===== config.mk =====
export PLATFORM = ihp-sg13g2
export DESIGN_NAME = fios_mont_seq
export DESIGN_NICKNAME = d
export VERILOG_FILES = /design/src/rtl/fios_mont_seq.sv
export SDC_FILE = /design/constraint.sdc
export NUM_CORES = 2
export LEC_CHECK = 0
export BUFFER_PORTS_ARGS = -buffer_cell sg13g2_buf_1
export CAP_MARGIN = 20
export CORE_ASPECT_RATIO = 0.8
export CORE_MARGIN = 20
export CORE_UTILIZATION = 40
export CTS_CLUSTER_SIZE = 4
export DETAILED_ROUTE_END_ITERATION = 8
export MAX_ROUTING_LAYER = Metal4
export PLACE_DENSITY = 0.59
export SETUP_SLACK_MARGIN = 0.1
export SLEW_MARGIN = 20
export SYNTH_ARGS = -nofsm -noshare
export SYNTH_HDL_FRONTEND = slang
export SYNTH_SLANG_ARGS = --single-unit

===== constraint.sdc =====
create_clock -name clock_i -period 26.7 [get_ports clock_i]
set_clock_uncertainty 0.2 [all_clocks]
set_input_delay 1.335 -clock clock_i [delete_from_list [all_inputs] [get_ports clock_i]]
set_output_delay 1.335 -clock clock_i [all_outputs]
set_load 0.01 [all_outputs]

===== src/rtl/fios_mont_seq.sv =====
`default_nettype none
// ============================================================================
//  Module   : fios_mont_seq
//  Brief    : Word-serial FIOS Montgomery multiplier, res = a*b*R^-1 mod p,
//             R = 2^(W*S), sequenced by an internal FSM (start/done handshake).
//  Revision : 1.0  initial release
// ============================================================================
module fios_mont_seq #(
    parameter int W         = 17,
    parameter int S         = 8,
    parameter int FINAL_SUB = 1
) (
    input  logic             clock_i,
    input  logic             reset_i,
    input  logic             start_i,
    input  logic [S*W-1:0]   a_i,
    input  logic [S*W-1:0]   b_i,
    input  logic [S*W-1:0]   p_i,
    input  logic [W-1:0]     p_prime_0_i,
    output logic             busy_o,
    output logic             done_o,
    output logic [S*W:0]     res_o
);

    localparam int CW = $clog2(S);
    localparam int SW = 2 * W + 2;

    localparam logic [CW-1:0] c_last    = CW'(S - 1);
    localparam logic [2:0]    c_st_idle = 3'd0;
    localparam logic [2:0]    c_st_m    = 3'd1;
    localparam logic [2:0]    c_st_acc  = 3'd2;
    localparam logic [2:0]    c_st_sub  = 3'd3;
    localparam logic [2:0]    c_st_done = 3'd4;

    logic [2:0]     r_state;
    logic [CW-1:0]  r_i;
    logic [CW-1:0]  r_j;
    logic [W-1:0]   r_a_w [0:S-1];
    logic [W-1:0]   r_b_w [0:S-1];
    logic [W-1:0]   r_p_w [0:S-1];
    logic [W-1:0]   r_pp;
    logic [W-1:0]   r_t_lo [0:S-1];
    logic [W-1:0]   r_t_hi;
    logic [W:0]     r_c;
    logic [W-1:0]   r_m;
    logic [W-1:0]   r_d [0:S-1];
    logic           r_borrow;
    logic [S*W:0]   r_res;

    logic [W-1:0]   w_x1;
    logic [W-1:0]   w_y1;
    logic [W-1:0]   w_x2;
    logic [W-1:0]   w_y2;
    logic [2*W-1:0] w_mul1;
    logic [2*W-1:0] w_mul2;
    logic [W-1:0]   w_mlow;
    logic [SW-1:0]  w_sum;
    logic [W+2:0]   w_top;
    logic [W:0]     w_diff;
    logic [W-1:0]   w_t_nxt [0:S-1];
    logic           w_load_res;
    logic [S*W:0]   w_res_next;

    // Two shared multipliers: in M they form m, in ACC they form a*b and m*p.
    always_comb begin
        w_x1   = r_a_w[r_i];
        w_y1   = r_b_w[r_j];
        w_mul1 = (2*W)'(w_x1) * (2*W)'(w_y1);
        w_mlow = r_t_lo[0] + w_mul1[W-1:0];
        w_x2   = (r_state == c_st_m) ? w_mlow : r_m;
        w_y2   = (r_state == c_st_m) ? r_pp   : r_p_w[r_j];
        w_mul2 = (2*W)'(w_x2) * (2*W)'(w_y2);
        w_sum  = SW'(r_t_lo[r_j]) + SW'(w_mul1) + SW'(w_mul2) + SW'(r_c);
        w_top  = (W+3)'(r_t_hi) + (W+3)'(w_sum[SW-1:W]);
        w_diff = {1'b0, r_t_lo[r_j]} - {1'b0, r_p_w[r_j]} - (W+1)'(r_borrow);
    end

    // Accumulator write-back for the current ACC step (shifted down one word).
    always_comb begin
        for (int k = 0; k < S; k++) begin
            w_t_nxt[k] = r_t_lo[k];
            if (r_state == c_st_acc) begin
                if ((r_j != '0) && ((r_j - 1'b1) == CW'(k)))
                    w_t_nxt[k] = w_sum[W-1:0];
                if ((r_j == c_last) && (k == S - 1))
                    w_t_nxt[k] = w_top[W-1:0];
            end
        end
    end

    generate
        if (FINAL_SUB != 0) begin : g_final_sub
            logic w_use_d;
            always_comb begin
                w_load_res = (r_state == c_st_sub) && (r_j == c_last);
                w_use_d    = (r_t_hi != '0) || !w_diff[W];
                w_res_next = '0;
                for (int k = 0; k < S; k++) begin
                    if (w_use_d)
                        w_res_next[k*W +: W] = (k == S - 1) ? w_diff[W-1:0] : r_d[k];
                    else
                        w_res_next[k*W +: W] = r_t_lo[k];
                end
            end
        end else begin : g_no_sub
            always_comb begin
                w_load_res = (r_state == c_st_acc) && (r_i == c_last) && (r_j == c_last);
                w_res_next = '0;
                w_res_next[S*W] = w_top[W];
                for (int k = 0; k < S; k++)
                    w_res_next[k*W +: W] = w_t_nxt[k];
            end
        end
    endgenerate

    always_ff @(posedge clock_i) begin
        if (reset_i) begin
            r_state  <= c_st_idle;
            r_i      <= '0;
            r_j      <= '0;
            r_pp     <= '0;
            r_t_hi   <= '0;
            r_c      <= '0;
            r_m      <= '0;
            r_borrow <= 1'b0;
            r_res    <= '0;
            for (int k = 0; k < S; k++) begin
                r_a_w[k]  <= '0;
                r_b_w[k]  <= '0;
                r_p_w[k]  <= '0;
                r_t_lo[k] <= '0;
                r_d[k]    <= '0;
            end
        end else begin
            case (r_state)
                c_st_idle: begin
                    if (start_i) begin
                        for (int k = 0; k < S; k++) begin
                            r_a_w[k]  <= a_i[k*W +: W];
                            r_b_w[k]  <= b_i[k*W +: W];
                            r_p_w[k]  <= p_i[k*W +: W];
                            r_t_lo[k] <= '0;
                        end
                        r_pp    <= p_prime_0_i;
                        r_t_hi  <= '0;
                        r_i     <= '0;
                        r_j     <= '0;
                        r_state <= c_st_m;
                    end
                end
                c_st_m: begin
                    r_m     <= w_mul2[W-1:0];
                    r_c     <= '0;
                    r_j     <= '0;
                    r_state <= c_st_acc;
                end
                c_st_acc: begin
                    r_c <= w_sum[2*W:W];
                    for (int k = 0; k < S; k++)
                        r_t_lo[k] <= w_t_nxt[k];
                    if (r_j == c_last) begin
                        r_t_hi <= W'(w_top[W+2:W]);
                        r_j    <= '0;
                        if (r_i != c_last) begin
                            r_i     <= r_i + 1'b1;
                            r_state <= c_st_m;
                        end else begin
                            r_borrow <= 1'b0;
                            r_state  <= (FINAL_SUB != 0) ? c_st_sub : c_st_done;
                        end
                    end else begin
                        r_j <= r_j + 1'b1;
                    end
                end
                c_st_sub: begin
                    r_d[r_j] <= w_diff[W-1:0];
                    r_borrow <= w_diff[W];
                    if (r_j == c_last) begin
                        r_j     <= '0;
                        r_state <= c_st_done;
                    end else begin
                        r_j <= r_j + 1'b1;
                    end
                end
                c_st_done: begin
                    r_state <= c_st_idle;
                end
                default: begin
                    r_state <= c_st_idle;
                end
            endcase
            if (w_load_res)
                r_res <= w_res_next;
        end
    end

    assign busy_o = (r_state != c_st_idle);
    assign done_o = (r_state == c_st_done);
    assign res_o  = r_res;

endmodule
`default_nettype wire

==> run summary <==
CTS tree = built
fin. max-slew vios = 0
switching share of power = 24.4%
reg2reg path depth = 55
nets@finish = 11.5k
Starting Density = 40.3%
Area growth syn-to-layout = 11.3%
CTS Buf Count = 267
post-synthesis sequential area ratio = 30.9%
Reg clk slew, reported paths = 20 ps
CTS root buf = buf_16
largest cells by area after synthesis = dfrbpq_1 31%, xnor2_1 9.2%, nand2_1 5.6%
num rows = 138
Clock power frac = 42.9%
Initial DRC Count = 4393
Setup crit start kind = flip-flop
# Taps = 0
Metal4 routed wirelength = 17900 um
vias in the first global route = 70.7k
drt total wl = 388000 um
number of vias per cell = 6.44
Critical Path Fanout Max = 8
Max Buffers Root-to-Sink = 4
Die Area = 393000 um^2
outcome = finished with violations
core area = 342000 um^2
Setup Buffers After CTS = 0
drt pass-1 iters = 5
share of cells above drive strength 1 = 3.19%
final core occ = 44.8%
initial antenna violation count = 2
R2R setup slack = 14020 ps
io pins = 567
setup violators final = 0
Pint = 3.62 mW
DRC violations left = 0
DPL Wire Length = 326000 um
Final WS setup = 14020 ps
Final Hold Vio Count = 0
leakage = 12600 nW
Critical Path End Type = flip-flop
syn_area_per_cell = 13.7 um^2
RSZ-0062 raised after global routing = no
net switching power = 1.17 mW
Yosys reg bits = 869
H-tree depth = 5
first-pass GRT wire length = 555000 um
Worst Hold Depth = 2
violated checks = fanout limit
fmax = 0.0789 GHz
WP data required = 26820 ps
Total GRT Usage = 16.8%
CTS sink count = 869
gpl congestion = 0.808
Crit-path slowest cell = a221oi_1
mapped cell area = 138000 um^2
port buffer count = 565
PD cells = 31.3 nW/um^2
worst slew margin relative to its limit = 59.9%
max-fanout violation count = 1
Post-Route Setup TNS = 0 ps
period utilization = 47.5%
Logic pwr share = 18.1%
maximum VDD drop = 1.94 mV
YS warnings = 1
worst hold path class = flip-flop to flip-flop
placed cell count = 10.8k
Finished Layout Cells = 11.1k
Mapped Cells = 10.1k
max incr delay on CP = 690 ps
highest routed metal layer = Metal4
end of the worst register-to-register path = r_t_hi[0]
worst skew pair latency = 470 ps
antenna violation net count after detailed routing = 0
Post-CTS Hold Buffers = 1
sequential share of power = 38.9%
pre-CTS setup slack = 14390 ps
DIE WIDTH = 696 um
worst path arrival time = 12800 ps
worst slew pin tran = 1010 ps
Synth top area share = 30.9%
Metal2 Wirelength = 169000 um
most common flop cell mapped by yosys = dfrbpq_1
largest area contributor in the netlist = dfrbpq_1
Final min period = 12680 ps
Overflow after GRT = 0
largest net degree at the start of global routing = 17
Worst Setup EP = r_t_hi[0]
synth unique cells = 44
PostCTS Resize Cnt = 0
total number of vias = 71.6k
max cap viols = 0
Metal3 wire length = 201000 um
Die Ht = 565 um
kind of critical path = flip-flop to flip-flop
drt wl/cell = 34.9 um
==> per-stage QoR <==
stage / power [mW] / area, um^2 / hold WS [ps]
4_1_cts: 4.78 / 153000 / 37.2
6_report: 4.80 / 153000 / 91.0
3_3_place_gp: 2.72 / 141000 / 81.8
2_1_floorplan: 2.52 / 144000 / 71.8
5_1_grt: 4.94 / 153000 / 103
3_5_place_dp: 2.73 / 141000 / 85.8
==> placed cells by master, fill, tap and decap left out, types with 136 or more instances in the layout <==
| master | Yosys | routed |
|---|---|---|
| a21o_1 | 209 | 209 |
| a21oi_1 | 460 | 460 |
| a22oi_1 | 595 | 595 |
| and2_1 | 211 | 211 |
| buf_1 | 921 | 1160 |
| buf_16 | 6 | 273 |
| dfrbpq_1 | 869 | 869 |
| inv_1 | 648 | 649 |
| mux2_1 | 346 | 346 |
| mux4_1 | 136 | 136 |
| nand2_1 | 1066 | 1066 |
| nand2b_1 | 181 | 181 |
| nand3_1 | 248 | 248 |
| nor2_1 | 951 | 951 |
| nor3_1 | 274 | 274 |
| o21ai_1 | 696 | 696 |
| tiehi | 1 | 869 |
| xnor2_1 | 877 | 877 |
| xor2_1 | 306 | 306 |
==> Yosys cell counts (2+ instances only) <==
master / number
a21o_1: 209
a21o_2: 4
a21oi_1: 460
a21oi_2: 14
a221oi_1: 123
a22oi_1: 595
and2_1: 211
and3_1: 49
and3_2: 4
and4_1: 38
buf_1: 921
buf_16: 6
buf_2: 173
buf_4: 103
buf_8: 67
dfrbpq_1: 869
inv_1: 648
mux2_1: 346
mux2_2: 2
mux4_1: 136
nand2_1: 1066
nand2_2: 10
nand2b_1: 181
nand3_1: 248
nand3b_1: 33
nand4_1: 72
nor2_1: 951
nor2_2: 11
nor2b_1: 120
nor3_1: 274
nor3_2: 14
nor4_1: 57
nor4_2: 17
o21ai_1: 696
or2_1: 98
or3_1: 46
or3_2: 2
or4_1: 16
xnor2_1: 877
xor2_1: 306
==> cell type report <==
| type | instances | area [um^2] |
|---|---|---|
| timing repair buffer | 1161 | 8440 |
| clock inverter | 2 | 12.7 |
| inverter | 649 | 3530 |
| sequential | 869 | 42600 |
| fill | 20614 | 189000 |
| antenna | 1 | 5.44 |
| clock buffer | 273 | 12400 |
| multi-input combinational | 7287 | 80000 |
| tie | 870 | 6310 |
==> worst min-delay path by stage <==
stage	startpoint	endpoint
global route	r_d[4][12]	r_d[4][12]
floorplan	r_t_lo[6][8]	r_t_lo[6][8]
finish	r_d[4][6]	r_d[4][6]
detailed placement	r_d[4][8]	r_d[4][8]
global placement	r_d[4][6]	r_d[4][6]
CTS	r_i[0]	r_i[1]
==> cells by family (layout without fill, tap and decap cells) <==
group	Yosys count	in the layout	share of synthesized area (%)
other	2	871	0.0105
AOI/OAI and AO/OA	2101	2101	15.7
xor gates and xnor gates	1183	1183	12.5
and+or+nand+nor	3519	3519	21.5
buffers and inverters	1919	2085	11.0
muxes	484	484	8.35
DFF	869	869	30.9
==> state kept, by name (all words and copies together), names as in the netlist, named ones only <==
register,flops
r_a_w,136
r_b_w,136
r_borrow,1
r_c,18
r_d,119
r_i,3
r_j,3
r_m,17
r_p_w,136
r_pp,17
r_state,3
r_t_hi,2
r_t_lo,136
res_o,136
==> power groups by stage <==
stage / registers [mW] / clock network (mW) / logic, mW
finish: 1.87 / 2.06 / 0.871
global route: 1.87 / 2.12 / 0.941
CTS: 1.87 / 2.06 / 0.856
detailed placement: 1.88 / 0 / 0.852
global placement: 1.88 / 0 / 0.838
floorplan: 1.86 / 0 / 0.652
==> routing by layer <==
| metal | vias to the layer above | GRT usage (%) |
|---|---|---|
| Metal5 | - | - |
| Metal4 | 0 | 0.294 |
| Metal3 | 2547 | 23.3 |
| Metal2 | 33454 | 25.5 |
| Metal1 | 35561 | - |
==> worst max-delay path, delay by kind of cell (launching register included) <==
kind	cells	cell delay, ps
AO/OA/AOI/OAI	22	4870
AND/OR/NAND/NOR	17	3010
XOR/XNOR	10	2260
buffers and inverters	4	1230
multiplexers	2	610
flip-flops	1	310
(Power assumes the default switching activity.)
